$ cat config.mk
export PLATFORM = ihp-sg13g2
export DESIGN_NAME = instr_sequencer_flat
export DESIGN_NICKNAME = d
export VERILOG_FILES = /design/src/rtl/instr_sequencer_pkg.sv /design/src/rtl/instr_sequencer_if.sv /design/src/rtl/instr_sequencer_fifo.sv /design/src/rtl/instr_sequencer.sv /design/src/flat_wrapper.sv
export SDC_FILE = /design/constraint.sdc
export NUM_CORES = 1
export LEC_CHECK = 0
export ABC_AREA = 1
export BUFFER_PORTS_ARGS = -buffer_cell sg13g2_buf_1
export CORE_AREA = 17 17 216 219
export CTS_BUF_LIST = sg13g2_buf_8
export DETAILED_ROUTE_END_ITERATION = 8
export DIE_AREA = 0 0 233 236
export SYNTH_ARGS = -nofsm -noshare
export SYNTH_HDL_FRONTEND = slang
export SYNTH_SLANG_ARGS = --single-unit
$ cat constraint.sdc
create_clock -name Clock -period 1.3 [get_ports Clock]
set_input_delay 0.065 -clock Clock [delete_from_list [all_inputs] [get_ports Clock]]
set_output_delay 0.065 -clock Clock [all_outputs]
set_load 0.01 [all_outputs]
$ cat src/rtl/instr_sequencer_pkg.sv
// Shared definitions for the instruction sequencer.
// Holds the 9-bit word width, the opcode constants of the IIIXXXYYY format,
// the sequencer FSM state enumeration and the immediate-type opcode decode.
package instr_sequencer_pkg;

  localparam int WORD_W = 9;

  localparam logic [2:0] OP_MV   = 3'b000;
  localparam logic [2:0] OP_MVI  = 3'b001;
  localparam logic [2:0] OP_ADD  = 3'b010;
  localparam logic [2:0] OP_SUB  = 3'b011;
  localparam logic [2:0] OP_ADDI = 3'b100;
  localparam logic [2:0] OP_SUBI = 3'b101;

  typedef enum logic [1:0] {
    ST_IDLE  = 2'd0,
    ST_ISSUE = 2'd1,
    ST_IMM   = 2'd2,
    ST_WAIT  = 2'd3
  } seq_state_e;

  // Immediate-type instructions consume the following buffer word as data.
  function automatic logic is_imm(input logic [WORD_W-1:0] w);
    logic [2:0] op;
    op = w[WORD_W-1 -: 3];
    case (op)
      OP_MVI, OP_ADDI, OP_SUBI: is_imm = 1'b1;
      default:                  is_imm = 1'b0;
    endcase
  endfunction

endpackage

$ cat src/rtl/instr_sequencer_if.sv
// Host/processor bus of the instruction sequencer.
// slave  : sequencer side (inputs wr_valid, wr_data, Start, Done;
//          outputs wr_ready, DIN, Run, Busy, Err, Count, Icount).
// master : environment side (host writer plus processor).
interface instr_sequencer_if #(parameter int DEPTH = 16) ();
  import instr_sequencer_pkg::*;

  logic                     wr_valid;
  logic [WORD_W-1:0]        wr_data;
  logic                     wr_ready;
  logic                     Start;
  logic [WORD_W-1:0]        DIN;
  logic                     Run;
  logic                     Done;
  logic                     Busy;
  logic                     Err;
  logic [$clog2(DEPTH):0]   Count;
  logic [7:0]               Icount;

  modport slave (
    input  wr_valid, wr_data, Start, Done,
    output wr_ready, DIN, Run, Busy, Err, Count, Icount
  );

  modport master (
    output wr_valid, wr_data, Start, Done,
    input  wr_ready, DIN, Run, Busy, Err, Count, Icount
  );
endinterface

$ cat src/rtl/instr_sequencer_fifo.sv
// instr_fifo: synchronous FIFO holding instruction/immediate words.
// Ports: clk_i/rst_i (async active-high), wr_en_i/wr_data_i (write, dropped
// when full), rd_en_i (pop head), head_o (current head), next_o (word behind
// the head, valid when count_o >= 2), full_o, empty_o, count_o.
module instr_fifo #(
  parameter int DEPTH = 16,
  parameter int WIDTH = 9
) (
  input  logic                     clk_i,
  input  logic                     rst_i,
  input  logic                     wr_en_i,
  input  logic [WIDTH-1:0]         wr_data_i,
  input  logic                     rd_en_i,
  output logic [WIDTH-1:0]         head_o,
  output logic [WIDTH-1:0]         next_o,
  output logic                     full_o,
  output logic                     empty_o,
  output logic [$clog2(DEPTH):0]   count_o
);
  localparam int AW = $clog2(DEPTH);

  logic [WIDTH-1:0] mem_q [DEPTH];
  logic [AW-1:0]    wr_ptr_q;
  logic [AW-1:0]    rd_ptr_q;
  logic [AW-1:0]    rd_nxt_s;
  logic [AW:0]      count_q;
  logic             do_wr_s;
  logic             do_rd_s;

  assign full_o   = (count_q == (AW+1)'(DEPTH));
  assign empty_o  = (count_q == (AW+1)'(0));
  assign do_wr_s  = wr_en_i && !full_o;
  assign do_rd_s  = rd_en_i && !empty_o;
  assign rd_nxt_s = rd_ptr_q + AW'(1);
  assign head_o   = mem_q[rd_ptr_q];
  assign next_o   = mem_q[rd_nxt_s];
  assign count_o  = count_q;

  // Pointer and occupancy registers; simultaneous push and pop keep the count.
  always_ff @(posedge clk_i or posedge rst_i) begin
    if (rst_i) begin
      wr_ptr_q <= AW'(0);
      rd_ptr_q <= AW'(0);
      count_q  <= (AW+1)'(0);
    end else begin
      if (do_wr_s) wr_ptr_q <= wr_ptr_q + AW'(1);
      if (do_rd_s) rd_ptr_q <= rd_nxt_s;
      case ({do_wr_s, do_rd_s})
        2'b10:   count_q <= count_q + (AW+1)'(1);
        2'b01:   count_q <= count_q - (AW+1)'(1);
        default: count_q <= count_q;
      endcase
    end
  end

  // Storage array; contents are qualified by the pointers so it needs no reset.
  always_ff @(posedge clk_i) begin
    if (do_wr_s) mem_q[wr_ptr_q] <= wr_data_i;
  end
endmodule

$ cat src/rtl/instr_sequencer.sv
// instr_sequencer: buffers host-written instruction words and issues them to a
// processor, one Run strobe per instruction, waiting for Done between them.
// Ports: Clock, Reset (async active-high), bus (instr_sequencer_if.slave):
// host write channel, Start, processor Run/DIN/Done, status Busy/Err/Count/Icount.
module instr_sequencer
  import instr_sequencer_pkg::*;
#(
  parameter int DEPTH = 16,
  parameter int TMO   = 4
) (
  input  logic               Clock,
  input  logic               Reset,
  instr_sequencer_if.slave   bus
);
  localparam int CW = $clog2(DEPTH) + 1;
  localparam int TW = $clog2(TMO) + 1;

  seq_state_e         state_q, state_d;
  logic               active_q, active_d;
  logic               err_q, err_d;
  logic [7:0]         icount_q, icount_d;
  logic [TW-1:0]      tmo_q, tmo_d;
  logic               pop_s, retire_s, tmo_fire_s;
  logic [WORD_W-1:0]  head_s, head_nxt_s, din_s;
  logic               run_s, full_s, empty_s;
  logic [CW-1:0]      count_s;

  // A head is issuable once its whole instruction (plus immediate) is buffered.
  function automatic logic issuable(input logic [WORD_W-1:0] w, input logic [CW-1:0] n);
    if (is_imm(w)) issuable = (n >= CW'(2));
    else           issuable = (n >= CW'(1));
  endfunction

  instr_fifo #(.DEPTH(DEPTH), .WIDTH(WORD_W)) u_fifo (
    .clk_i     (Clock),
    .rst_i     (Reset),
    .wr_en_i   (bus.wr_valid),
    .wr_data_i (bus.wr_data),
    .rd_en_i   (pop_s),
    .head_o    (head_s),
    .next_o    (head_nxt_s),
    .full_o    (full_s),
    .empty_o   (empty_s),
    .count_o   (count_s)
  );

  // State, timeout and status registers.
  always_ff @(posedge Clock or posedge Reset) begin
    if (Reset) begin
      state_q  <= ST_IDLE;
      tmo_q    <= TW'(0);
      active_q <= 1'b0;
      err_q    <= 1'b0;
      icount_q <= 8'd0;
    end else begin
      state_q  <= state_d;
      tmo_q    <= tmo_d;
      active_q <= active_d;
      err_q    <= err_d;
      icount_q <= icount_d;
    end
  end

  // Next-state logic; tmo_q counts cycles since the Run cycle.
  always_comb begin
    state_d    = state_q;
    tmo_d      = tmo_q;
    pop_s      = 1'b0;
    retire_s   = 1'b0;
    tmo_fire_s = 1'b0;
    case (state_q)
      ST_IDLE: begin
        if (active_q && issuable(head_s, count_s)) state_d = ST_ISSUE;
        else                                       state_d = ST_IDLE;
      end
      ST_ISSUE: begin
        pop_s = 1'b1;
        tmo_d = TW'(1);
        if (is_imm(head_s)) state_d = ST_IMM;
        else                state_d = ST_WAIT;
      end
      ST_IMM: begin
        if (bus.Done) begin
          // The immediate leaves on this cycle, so look one word further.
          pop_s    = 1'b1;
          retire_s = 1'b1;
          if (issuable(head_nxt_s, count_s - CW'(1))) state_d = ST_ISSUE;
          else                                        state_d = ST_IDLE;
        end else if (tmo_q == TW'(TMO - 1)) begin
          tmo_fire_s = 1'b1;
          state_d    = ST_IDLE;
        end else begin
          tmo_d = tmo_q + TW'(1);
        end
      end
      ST_WAIT: begin
        if (bus.Done) begin
          retire_s = 1'b1;
          if (issuable(head_s, count_s)) state_d = ST_ISSUE;
          else                           state_d = ST_IDLE;
        end else if (tmo_q == TW'(TMO - 1)) begin
          tmo_fire_s = 1'b1;
          state_d    = ST_IDLE;
        end else begin
          tmo_d = tmo_q + TW'(1);
        end
      end
      default: state_d = ST_IDLE;
    endcase
  end

  // Busy/Err/Icount updates; a timeout overrides a coincident Start.
  always_comb begin
    active_d = active_q;
    err_d    = err_q;
    icount_d = icount_q;
    if (tmo_fire_s) begin
      active_d = 1'b0;
      err_d    = 1'b1;
    end else if (bus.Start && !empty_s) begin
      active_d = 1'b1;
    end else if ((state_q == ST_IDLE) && empty_s) begin
      active_d = 1'b0;
    end else begin
      active_d = active_q;
    end
    if (retire_s) icount_d = icount_q + 8'd1;
    else          icount_d = icount_q;
  end

  // Output decode from the current state.
  always_comb begin
    run_s = 1'b0;
    din_s = {WORD_W{1'b0}};
    case (state_q)
      ST_ISSUE: begin
        run_s = 1'b1;
        din_s = head_s;
      end
      ST_IMM:  din_s = head_s;
      ST_WAIT: din_s = {WORD_W{1'b0}};
      default: din_s = {WORD_W{1'b0}};
    endcase
  end

  assign bus.Run      = run_s;
  assign bus.DIN      = din_s;
  assign bus.Busy     = active_q;
  assign bus.Err      = err_q;
  assign bus.Count    = count_s;
  assign bus.Icount   = icount_q;
  assign bus.wr_ready = !full_s;
endmodule

$ cat src/flat_wrapper.sv
// flat-port wrapper written by rule: the top's interface ports become plain ports
module instr_sequencer_flat import instr_sequencer_pkg::*;
#(
  parameter int DEPTH = 16,
  parameter int TMO   = 4
)
  (Clock, Reset, bus_wr_valid, bus_wr_data, bus_Start, bus_Done, bus_wr_ready, bus_DIN, bus_Run, bus_Busy, bus_Err, bus_Count, bus_Icount);
  instr_sequencer_if #(.DEPTH(DEPTH)) bus_i ();
  input  logic Clock;
  input  logic Reset;
  input wire logic [$bits(bus_i.wr_valid)-1:0] bus_wr_valid;
  input wire logic [$bits(bus_i.wr_data)-1:0] bus_wr_data;
  input wire logic [$bits(bus_i.Start)-1:0] bus_Start;
  input wire logic [$bits(bus_i.Done)-1:0] bus_Done;
  output wire logic [$bits(bus_i.wr_ready)-1:0] bus_wr_ready;
  output wire logic [$bits(bus_i.DIN)-1:0] bus_DIN;
  output wire logic [$bits(bus_i.Run)-1:0] bus_Run;
  output wire logic [$bits(bus_i.Busy)-1:0] bus_Busy;
  output wire logic [$bits(bus_i.Err)-1:0] bus_Err;
  output wire logic [$bits(bus_i.Count)-1:0] bus_Count;
  output wire logic [$bits(bus_i.Icount)-1:0] bus_Icount;
  assign bus_i.wr_valid = bus_wr_valid;
  assign bus_i.wr_data = bus_wr_data;
  assign bus_i.Start = bus_Start;
  assign bus_i.Done = bus_Done;
  assign bus_wr_ready = bus_i.wr_ready;
  assign bus_DIN = bus_i.DIN;
  assign bus_Run = bus_i.Run;
  assign bus_Busy = bus_i.Busy;
  assign bus_Err = bus_i.Err;
  assign bus_Count = bus_i.Count;
  assign bus_Icount = bus_i.Icount;
  instr_sequencer #(.DEPTH(DEPTH), .TMO(TMO)) u_core (.Clock(Clock), .Reset(Reset), .bus(bus_i));
endmodule
* Yosys cells after proc, flatten, opt, wreduce, memory -nomap -nowiden
Memories as Yosys holds them, arrays and structs flattened. Cells that the tools add are included. W data, S select, Z words.
Cells by class: $add $sub $neg 6, reduce and logical (&&, ||, !) cells 17, multiplexer cells 41, $lt $le $gt $ge 4, eq/ne operators 15
Operators by type and width (count):
- $mux W1 | 31
- $eq A3 B3 Y1 const B | 4
- $ge A5 B1 Y1 const B | 2
- $ge A5 B2 Y1 const B | 2
- $pmux W5 S2 | 1
- $mux W9 | 1
- $add A4 B1 Y4 const B | 2
- $add A8 B1 Y8 const B | 1
- $pmux W2 S4 | 1
- $eq A2 B2 Y1 const B | 3
- $eq A3 B1 Y1 const B | 2
- $mux W2 | 3
- $mux W3 | 2
- $pmux W3 S2 | 1
- $reduce_or A3 Y1 | 2
- $add A5 B1 Y5 const B | 1
- $eq A5 B5 Y1 const B | 1
- $logic_and A1 B1 Y1 | 5
- $logic_not A5 Y1 | 1
- $sub A5 B1 Y5 const B | 1
- $eq A2 B1 Y1 const B | 2
- $ne A2 B2 Y1 const B | 2
- $reduce_bool A2 Y1 | 2
- $reduce_or A2 Y1 | 2
- 7 further kinds | 8
Word-level totals: input port bits 14, memories 1, register bits after elaboration 28, RAM bits 144
Memory list:
- u_core.u_fifo.mem_q | words 16, width 9, read ports 2, clocked after Yosys merged registers in 0, wr ports 1, line instr_sequencer_fifo.sv:22 | logic [WIDTH-1:0] mem_q [DEPTH];

* Longest topological paths before layout
Gate-level depths: netlist (run 1). An unclocked memory read counts as a cell.
depth after elaboration 13, depth in mapped cells 15, gate-level depth less buffers 13

* Modules after synthesis
Synthesis (run 1) repeated with hierarchy kept, for this count alone.
Unflattened totals: cell total of the unflattened synthesis 1050, area, all modules 16421.9 µm²
Modules (own cells, without submodules):
- instr_fifo | cells each 944, area each 14923.2 µm², times used 1
- instr_sequencer | cells each 106, area each 1498.7 µm², times used 1

* Least setup slack after synthesis (run 1)
OpenSTA, ideal clock, no wires.
path kind reg-to-reg, from reg u_core.u_fifo.count_q[1] (netlist: u_core.u_fifo.count_o[1]), to mem u_core.u_fifo.mem_q[7][6], path slack 0.042 ns, period minus slack after synthesis 1.258 ns, data required time 1.172 ns, library setup time 0.128 ns, arrival time 1.129 ns, path buffers 2, stages on the path, launching flop included 15, path through dfrbpq_1 -> nor2_2 -> inv_4 -> nor2_2 -> nand2_2 -> inv_2 -> nand2_2 -> nand2_2 -> nor2b_2 -> nand2_2 -> inv_4 -> nand2_2 -> buf_8 -> buf_16 -> o21ai_1
On the way: word-level cells in the longest chain between the ends 5
Ends and longest elaborated chain:
- start, declared | line instr_sequencer_fifo.sv:26 | logic [AW:0] count_q;
- start signal, assigned | line instr_sequencer_fifo.sv:44 | count_q <= (AW+1)'(0);
- start signal, assigned | line instr_sequencer_fifo.sv:49 | 2'b10: count_q <= count_q + (AW+1)'(1);
- start signal, assigned | line instr_sequencer_fifo.sv:50 | 2'b01: count_q <= count_q - (AW+1)'(1);
- $eq A5 B5 Y1 | line instr_sequencer_fifo.sv:30 | assign full_o = (count_q == (AW+1)'(DEPTH));
- $logic_not A1 Y1
- named net bus_wr_ready | line flat_wrapper.sv:15 | output wire logic [$bits(bus_i.wr_ready)-1:0] bus_wr_ready;
- $logic_and A1 B1 Y1 | line instr_sequencer_fifo.sv:32 | assign do_wr_s = wr_en_i && !full_o;
- $mux W1 | line instr_sequencer_fifo.sv:58 | if (do_wr_s) mem_q[wr_ptr_q] <= wr_data_i;
- $mux W1 (not written as such) | line instr_sequencer_fifo.sv:58
- end, declared | line instr_sequencer_fifo.sv:22
The timed path passes the listed nets, and every way through them passes these cells.

* Worst setup path in the final report (run 1)
from reg u_core.u_fifo.rd_ptr_q[0], to out bus_DIN[1]
On the way: word-level cells in the longest chain between the ends 2
Ends and longest elaborated chain:
- start, declared | line instr_sequencer_fifo.sv:24 | logic [AW-1:0] rd_ptr_q;
- start signal, assigned | line instr_sequencer_fifo.sv:47 | if (do_rd_s) rd_ptr_q <= rd_nxt_s;
- $mem_v2 Z16 W9
- $mux W9 | line instr_sequencer.sv:135 | case (state_q)
- end, declared | line flat_wrapper.sv:16 | output wire logic [$bits(bus_i.DIN)-1:0] bus_DIN;
No other way between the ends.

==> impl_metrics.ini, run 1 <==
[pwr]
p_int_w = 0.0164
p_switching_w = 0.00654
p_leak_nw = 1320
pwr-share-seq_pct = 50.1
p_comb_share_pct = 30.8
p_per_area_mw_per_mm2 = 1160
swShare_pct = 28.5
p_total_w = 0.0229
peakVddDrop_uv = 32700
p_clk_share_pct = 19.2

[global_routing]
grt_max_degree = 17
antenna_found_initial = 0
grt_pass1_vias = 7291
gr-total-overflow = 0
grt_use_total_pct = 7.60
grt_pass1_wl_mm = 48.7

[placed_design]
gp_congestion = 0.463
post-dp-hpwl_mm = 23.6
dp_cells = 1202
numPortBuffers = 39

[worst_setup_path]
r2r_start = u_core.u_fifo.count_o[0]$_DFFE_PP0P_
worstSetupPathType = flip-flop to primary output
cp.required_ps = 1240
slowest_stage = dfrbpq_2
path_cells = nor2_2 > buf_8 > buf_1 > a22oi_1 > nand4_1 > nand3_1 > a21oi_2 > buf_2
path_max_fanout = 8
end_kind = primary output
reg2regPathDepth = 14
r2r_end = u_core.u_fifo.mem_q[7][7]$_DFFE_PP_
max_stage_delay_ps = 230
crit_arrival_ps = 1420
start_kind = flip-flop
r2r_setup_slack_ps = -10

[synthesis]
yosysSeqAreaShare_pct = 54.2
syn_avg_cell_area_um2 = 16.1
ys_ff_latch = 172
synth_area_mm2 = 0.0156
synth_top_cell_area_share_pct = 54.2
synth.top_cells.by_count = nand2_1, dfrbpq_1, o21ai_1
ys.flop_type = dfrbpq_1
yosys_warnings = 1
synth.most_common_cell = nand2_1
yosysUniqueCellTypes = 29
synth_area_leaders = dfrbpq_1, nand2_1, o21ai_1
syn_inst = 966
synth_area_leader_cell = dfrbpq_1

[flow_run]
drv_cap = 0

[drt]
ant_nets = 0
wl_mm = 32.2
vias = 7374
drtIter0Drc = 344
drt_first_pass_iters = 4
drc = 0
vias_per_cell = 5.59
routedWlPerCell_um = 24.4

[cells_and_area]
syn_to_final_growth_pct = 27.3
utilization_pct = 50.7
drive_gt1_share_pct = 19.4
nets = 1323
post_layout_nonfiller_instances = 1319
diodes = 0

[clock_tree]
clock_sinks = 172
insertion_delay_ps = 310
cts-root-buf = buf_8
cts_buffer_depth = 3
cts_tree = built
cts_made_buffers = 49
h-tree-depth = 5
cts.clk_slew.worst_paths_ps = 30

[min_path]
whs_path_depth = 3
worstHoldStart = bus_Done
hp-class = primary input to flip-flop
hold_end = u_core.bus.Err$_DFFE_PP0P_

[die]
n_tap_cell = 0
dieHeight_um = 236
ios = 40
initial_core_util_pct = 39.8
core_area_mm2 = 0.0391
rows = 52
dieArea_mm2 = 0.0550
die_x_um = 233

[timing]
fin_crit_ps = 1480
setup_ws_ps = -185
setup_viol = 11
fmax_mhz = 673
hold_viol = 0
rsz0062_at_grt = yes
clock_skew_ps = 12.8
drv_fanout = 1
worst_pin_slew_ps = 302
slew_violations = 0
slew_headroom_pct = 87.9
finalCritPeriodShare_pct = 114

[status]
status = finished with violations
violations = max-fanout violations, negative setup slack
[worst max-delay path: cells and delay by family (launching register included)]
family,cells,cell delay [ps]
AOI/OAI and AO/OA,2,200
buffers and inverters,3,340
DFF,1,230
and+or+nand+nor,3,350
[worst max-delay path by stage]
stage / from / slack (ps) / to / cells past startpoint
detailed placement: u_core.u_fifo.rd_ptr_q[1]$_DFFE_PP0P_ / -60 / u_core.state_q[0]$_DFF_PP0_ / 13
finish: u_core.u_fifo.rd_ptr_q[0]$_DFFE_PP0P_ / -180 / bus_DIN[1] / 8
CTS: u_core.u_fifo.rd_ptr_q[0]$_DFFE_PP0P_ / -180 / bus_DIN[1] / 8
floorplan: u_core.u_fifo.count_o[1]$_DFFE_PP0P_ / 40 / u_core.u_fifo.mem_q[7][6]$_DFFE_PP_ / 14
global route: u_core.u_fifo.rd_ptr_q[1]$_DFFE_PP0P_ / -290 / bus_DIN[7] / 11
global placement: u_core.u_fifo.rd_ptr_q[1]$_DFFE_PP0P_ / -50 / u_core.state_q[0]$_DFF_PP0_ / 13
[what timing repair did]
| item | CTS | global route |
|---|---|---|
| pin swaps | 14 | 25 |
| setup buffers | 13 | 39 |
| endpoints found under the hold margin | 6 | 0 |
| resized for setup | 42 | 137 |
| setup endpoints to repair | 19 | 142 |
| hold buffers | 7 | 0 |
[kinds of logic after synthesis]
logic type	count (synthesis)	share of synthesized area, %
xor+xnor	16	1.49
simple gates	443	22.7
compound gates	221	13.3
other cells	1	0.0467
flops	172	54.2
buf+inv	113	8.33
[final cells by class]
cell class                      instances  area (um2)
Fill cell                            2254       19200
Sequential cell                       172        8430
Multi-Input combinational cell        680        6110
Timing Repair Buffer                  216        2710
Clock buffer                           49        1160
Tie cell                              144        1050
Inverter                               46         292
Clock inverter                         12        65.3
[registers in the layout, summed over array words and instances (netlist names)]
register,cells
u_core.u_fifo.rd_ptr_q,4
u_core.u_fifo.count_o,5
u_core.state_q,2
u_core.bus.Icount,8
u_core.bus.Busy,1
u_core.tmo_q,3
u_core.u_fifo.mem_q,144
u_core.bus.Err,1
u_core.u_fifo.wr_ptr_q,4
[metal layers]
metal   part of all wire (%)  GRT usage, %  wire length (um)
Metal2                    54          18.7             17300
Metal3                    43          12.3             14000
Metal4                   2.9         0.128               946
Metal5                     0             0                 0
[per-stage QoR]
step                setup WS [ps]  setup TNS (ps)  hold WS [ps]  instance area (um2)
floorplan                    42.4               0           164                16600
global placement            -47.8           -47.8           241                17100
detailed placement          -57.9           -57.9           253                17100
CTS                          -180           -1540          8.33                18800
global route                 -294           -6790          47.1                19800
finish                       -185           -1460          57.2                19800
[cells in the final DEF (no fill, tap or decap), types with 35 or more instances in the layout]
cell type / Yosys / final
nand3_1: 39 / 39
dfrbpq_1: 172 / 169
o21ai_1: 144 / 144
nor2_1: 64 / 47
buf_2: 10 / 35
tiehi: 1 / 144
a22oi_1: 37 / 37
nand2_2: 11 / 47
inv_1: 38 / 47
buf_8: 13 / 92
buf_1: 15 / 109
nand2_1: 264 / 228
[power groups by stage]
| stage | logic (W) | registers (W) | clock network [W] |
|---|---|---|---|
| 2_1_floorplan | 0.00409 | 0.0112 | 0 |
| 3_3_place_gp | 0.00582 | 0.0114 | 0 |
| 3_5_place_dp | 0.00594 | 0.0115 | 0 |
| 4_1_cts | 0.00637 | 0.0114 | 0.00444 |
| 5_1_grt | 0.00775 | 0.0116 | 0.00467 |
| 6_report | 0.00705 | 0.0115 | 0.00439 |
Power figures use the tool's default switching activity.
==> run 2: changes to the inputs <==
--- a/config.mk
+++ b/config.mk
@@ -11,6 +11,8 @@
 export CTS_BUF_LIST = sg13g2_buf_8
 export DETAILED_ROUTE_END_ITERATION = 8
 export DIE_AREA = 0 0 233 236
+export GPL_ROUTABILITY_DRIVEN = 0
+export PLACE_DENSITY_LB_ADDON = 0.2
 export SYNTH_ARGS = -nofsm -noshare
 export SYNTH_HDL_FRONTEND = slang
 export SYNTH_SLANG_ARGS = --single-unit
==> impl_metrics.ini, run 2 (synthesized netlist as in run 1, its figures left out) <==
[status]
status = finished with violations
violations = max-fanout violations, negative setup slack

[min_path]
hp-class = primary input to flip-flop

[cells_and_area]
layout_commonest_cell = nand2_1
regMostFlops = u_core.u_fifo.mem_q
utilization_pct = 49.8
drive_gt1_share_pct = 16.6
largest_reg_flops = 144
layout_common_cells = nand2_1, dfrbpq_1, o21ai_1, tiehi, buf_1
nets = 1318
diodes = 0
fin_area_mm2 = 0.0194
syn_to_final_growth_pct = 24.9

[die]
die_x_um = 233
ios = 40
dieArea_mm2 = 0.0550
initial_core_util_pct = 39.8
core_area_mm2 = 0.0391
dieHeight_um = 236
rows = 52
n_tap_cell = 0

[drt]
drc = 0
vias = 7354
ant_nets = 0
vias_per_cell = 5.60
wl_mm = 32.0
drtIter0Drc = 292
routedWlPerCell_um = 24.3
drt_first_pass_iters = 4

[timing]
finalCritPeriodShare_pct = 114
fmax_mhz = 672
rsz0062_at_grt = yes
fin_crit_ps = 1490
slew_violations = 0
drv_fanout = 1
whs_ps = 37.4
worst_pin_slew_ps = 283
hold_viol = 0
setup_ws_ps = -187
clock_skew_ps = 10.3
setup_viol = 10
slew_headroom_pct = 88.7

[pwr]
peakVddDrop_uv = 24900
p_leak_nw = 1340
p_total_w = 0.0227
p_per_area_mw_per_mm2 = 1170

[clock_tree]
h-tree-depth = 5
cts.clk_slew.worst_paths_ps = 30
cts-root-buf = buf_8
cts_made_buffers = 49
cts_buffer_depth = 3
insertion_delay_ps = 310
cts_tree = built
clock_sinks = 172

[global_routing]
antenna_found_initial = 0
gr-total-overflow = 0
grt_pass1_wl_mm = 48.7
grt_max_degree = 17
grt_pass1_vias = 7357
grt_use_total_pct = 7.69

[worst_setup_path]
path_cells = nor2_2 > buf_8 > buf_16 > buf_16 > buf_1 > a22oi_1 > nand3_1 > nand3_1 > a21oi_1 > buf_2
crit_family = buffers and inverters
path_max_fanout = 6
start_kind = flip-flop
max_stage_delay_ps = 230
worstSetupPathType = flip-flop to primary output
cp.required_ps = 1240
crit_arrival_ps = 1420
slowest_stage = dfrbpq_2
end_kind = primary output
r2r_setup_slack_ps = -20
crit_buf_inv = 5

[placed_design]
numPortBuffers = 39
dpl_cell_area_mm2 = 0.0172
post-dp-hpwl_mm = 23.7

[flow_run]
drv_cap = 0
-- run 2: what timing repair did --
item,4_1_cts,5_1_grt
pin swaps,11,25
resized for setup,45,77
setup endpoints to repair,51,147
hold endpoints to repair,4,0
setup buffers,11,34
hold buffers,4,0
-- run 2: area by class of cell --
cell class                 count  area (um2)
inverter                      46         285
tie                          144        1050
multi-input combinational    680        5970
sequential                   172        8430
fill                        2306       19600
timing repair buffer         211        2480
clock inverter                12        65.3
clock buffer                  49        1160
-- run 2: final timing paths --
kind / startpoint / endpoint / cells after the start
max in group asynchronous: Reset / u_core.u_fifo.wr_ptr_q[3]$_DFFE_PP0P_ / 3
min in group asynchronous: Reset / u_core.u_fifo.count_o[2]$_DFFE_PP0P_ / 2
setup / recovery: u_core.u_fifo.rd_ptr_q[0]$_DFFE_PP0P_ / bus_DIN[2] / 10
setup reg to reg: u_core.u_fifo.rd_ptr_q[0]$_DFFE_PP0P_ / u_core.state_q[0]$_DFF_PP0_ / 14
hold reg to reg: u_core.bus.Icount[7]$_DFFE_PP0P_ / u_core.bus.Icount[7]$_DFFE_PP0P_ / 1
hold / removal: bus_Done / u_core.bus.Busy$_DFFE_PP0P_ / 3
-- run 2: stage by stage --
stage               setup slack, ps  TNS, ps  cells
floorplan                      42.4        0   1109
global placement               -117     -379   1208
detailed placement             -126     -811   1208
global route                   -327    -7000   1314
CTS                            -213    -1710   1284
finish                         -187    -1450   1314
-- run 2: worst reg2reg max path: stages, from the launching register on --
cell and delay, ps:
dfrbpq_2 250, buf_1 120, buf_8 80, nand2_2 70
buf_1 90, buf_1 70, nor2_1 70, nor2_2 40
nand2_2 40, nand3_1 70, nand3_1 80, nand2_1 70
nand2_1 40, nand3_1 70, nand3_1 50
-- run 2: routing by layer --
metal   up-vias  track usage (%)  routed length (um)
Metal4        0            0.200                 749
Metal3      106             12.8               14400
Metal1     3890                -                   -
Metal2     3358             18.4               16800
Metal5        -                0                   0
-- run 2: where the power goes --
part | total [W] | switching [W] | internal, W
sequential | 0.0114 | 0.000994 | 0.0104
combinational | 0.00687 | 0.00377 | 0.00310
clock | 0.00441 | 0.00162 | 0.00279
==> run 3: changes to the inputs <==
--- a/config.mk
+++ b/config.mk
@@ -12,7 +12,9 @@
 export DETAILED_ROUTE_END_ITERATION = 8
 export DIE_AREA = 0 0 233 236
 export GPL_ROUTABILITY_DRIVEN = 0
+export GPL_TIMING_DRIVEN = 0
 export PLACE_DENSITY_LB_ADDON = 0.2
+export SETUP_SLACK_MARGIN = 0.3
 export SYNTH_ARGS = -nofsm -noshare
 export SYNTH_HDL_FRONTEND = slang
 export SYNTH_SLANG_ARGS = --single-unit
==> impl_metrics.ini, run 3 (synthesized netlist as in run 1, its figures left out) <==
[status]
status = finished with violations
violations = max-fanout violations, negative setup slack

[die]
ios = 40
rows = 52
dieHeight_um = 236
dieArea_mm2 = 0.0550
core_area_mm2 = 0.0391
initial_core_util_pct = 39.8
n_tap_cell = 0
die_x_um = 233

[timing]
slew_headroom_pct = 86.9
tns_ps = -35870
fin_crit_ps = 1860
setup_ws_ps = -562
clock_skew_ps = 7.58
hold_viol = 0
worst_pin_slew_ps = 329
fmax_mhz = 537
rsz0062_at_grt = yes
slew_violations = 0
setup_viol = 159
finalCritPeriodShare_pct = 143
drv_fanout = 1

[cells_and_area]
regMostFlops = u_core.u_fifo.mem_q
utilization_pct = 60.9
largest_reg_flops = 144
layout_commonest_cell = nand2_1
diodes = 0
fillers = 1915
layout_common_cells = nand2_1, buf_1, dfrbpq_1, o21ai_1, tiehi
post_layout_nonfiller_instances = 1470
nets = 1473
drive_gt1_share_pct = 24.3
syn_to_final_growth_pct = 53.0
fin_area_mm2 = 0.0238

[pwr]
p_switching_w = 0.00776
p_clk_share_pct = 16.7
p_comb_share_pct = 40.2
peakVddDrop_uv = 47500
p_total_w = 0.0266
swShare_pct = 29.1
p_per_area_mw_per_mm2 = 1120
p_int_w = 0.0189
pwr-share-seq_pct = 43.1
p_leak_nw = 1190

[min_path]
hp-class = primary input to flip-flop
worstHoldStart = bus_Done
whs_path_depth = 3
hold_end = u_core.bus.Icount[0]$_DFFE_PP0P_

[clock_tree]
clock_sinks = 172
insertion_delay_ps = 310
cts-root-buf = buf_8
h-tree-depth = 5
cts_buffer_depth = 3
cts_tree = built
cts.clk_slew.worst_paths_ps = 30
cts_made_buffers = 49

[drt]
drt_first_pass_iters = 5
vias_per_cell = 5.74
drc = 0
wl_mm = 42.0
vias = 8438
routedWlPerCell_um = 28.5
drtIter0Drc = 604
ant_nets = 0

[worst_setup_path]
path_cells = nor2_2 > inv_4 > nor2_2 > buf_1 > buf_1 > buf_1 > buf_1 > buf_2 > buf_2 > buf_1 > buf_1 > buf_1 > buf_1 > buf_1 > buf_2 > buf_2 > buf_1 > buf_1 > buf_1 > a22oi_1 > xnor2_1
path_max_fanout = 2
crit_path_start = u_core.u_fifo.count_o[0]$_DFFE_PP0P_
slowest_stage = dfrbpq_2
reg2regPathDepth = 21
crit_arrival_ps = 2040
worstSetupPathType = flip-flop to flip-flop
cpMostUsedCell = buf_1
r2r_end = u_core.u_fifo.count_o[3]$_DFFE_PP0P_
r2r_start = u_core.u_fifo.count_o[0]$_DFFE_PP0P_
end_kind = flip-flop
crit_buf_inv = 17
start_kind = flip-flop
max_stage_delay_ps = 190
r2r_setup_slack_ps = -560
crit_family = buffers and inverters
cp.required_ps = 1480

[placed_design]
numPortBuffers = 39
dp_cells = 1217
dpl_cell_area_mm2 = 0.0177
post-dp-hpwl_mm = 27.7

[global_routing]
grt_max_degree = 17
grt_pass1_vias = 7994
antenna_found_initial = 0
gr-total-overflow = 0
grt_use_total_pct = 9.31
grt_pass1_wl_mm = 57.8

[flow_run]
drv_cap = 0
## run 3: worst max path at each step
stage                                                 to  depth (start not counted)
detailed placement                            bus_DIN[5]                         13
finish              u_core.u_fifo.count_o[3]$_DFFE_PP0P_                         21
global placement                              bus_DIN[1]                         10
floorplan            u_core.u_fifo.mem_q[7][6]$_DFFE_PP_                         14
CTS                                           bus_DIN[2]                         14
global route        u_core.u_fifo.count_o[3]$_DFFE_PP0P_                         21
## run 3: metal layers
layer   GRT usage, %  wire (um)  vias up
Metal1             -          -     4217
Metal2          22.6      22000     3872
Metal3          15.1      17600      335
Metal4         0.416       2310       14
Metal5             0         76        -
## run 3: stage by stage
| step | hold slack (ps) | worst slack (ps) |
|---|---|---|
| after floorplan | 164 | 91.8 |
| after global placement | 266 | -203 |
| after detailed placement | 269 | -1030 |
| after CTS | 13.0 | -405 |
| after global routing | 26.2 | -695 |
| final | 38.6 | -562 |
## run 3: power groups by stage
stage	combinational, W	sequential, W	clock, W
after floorplan	0.00442	0.0112	0
after global placement	0.00605	0.0114	0
after detailed placement	0.00644	0.0115	0
after CTS	0.00885	0.0114	0.00446
after global routing	0.0115	0.0117	0.00474
final	0.0107	0.0115	0.00445
## run 3: worst reg2reg max path, stage by stage (launching register included)
cell	delay, ps
dfrbpq_2	190
nor2_2	90
inv_4	40
nor2_2	70
buf_1	90
buf_1	70
buf_1	70
buf_1	70
buf_2	80
buf_2	70
buf_1	60
buf_1	60
buf_1	70
buf_1	70
buf_1	60
buf_2	70
buf_2	70
buf_1	60
buf_1	60
buf_1	60
a22oi_1	100
xnor2_1	140
## run 3: layout make-up
| class | count | area [um2] | share of cell area (%) |
|---|---|---|---|
| Tie cell | 144 | 1050 | 4.39 |
| Clock buffer | 49 | 1160 | 4.86 |
| Clock inverter | 13 | 70.8 | 0.297 |
| Sequential cell | 172 | 8440 | 35.5 |
| Timing Repair Buffer | 299 | 4750 | 20.0 |
| Inverter | 46 | 327 | 1.37 |
| Buffer | 67 | 1850 | 7.78 |
| Multi-Input combinational cell | 680 | 6160 | 25.9 |
## run 3: repair_timing
item / CTS / global route
pin swaps: 29 / 38
hold endpoints to repair: 4 / 0
hold buffers: 4 / 0
setup buffers: 79 / 108
resized for setup: 257 / 164
endpoints found under the setup margin: 167 / 172
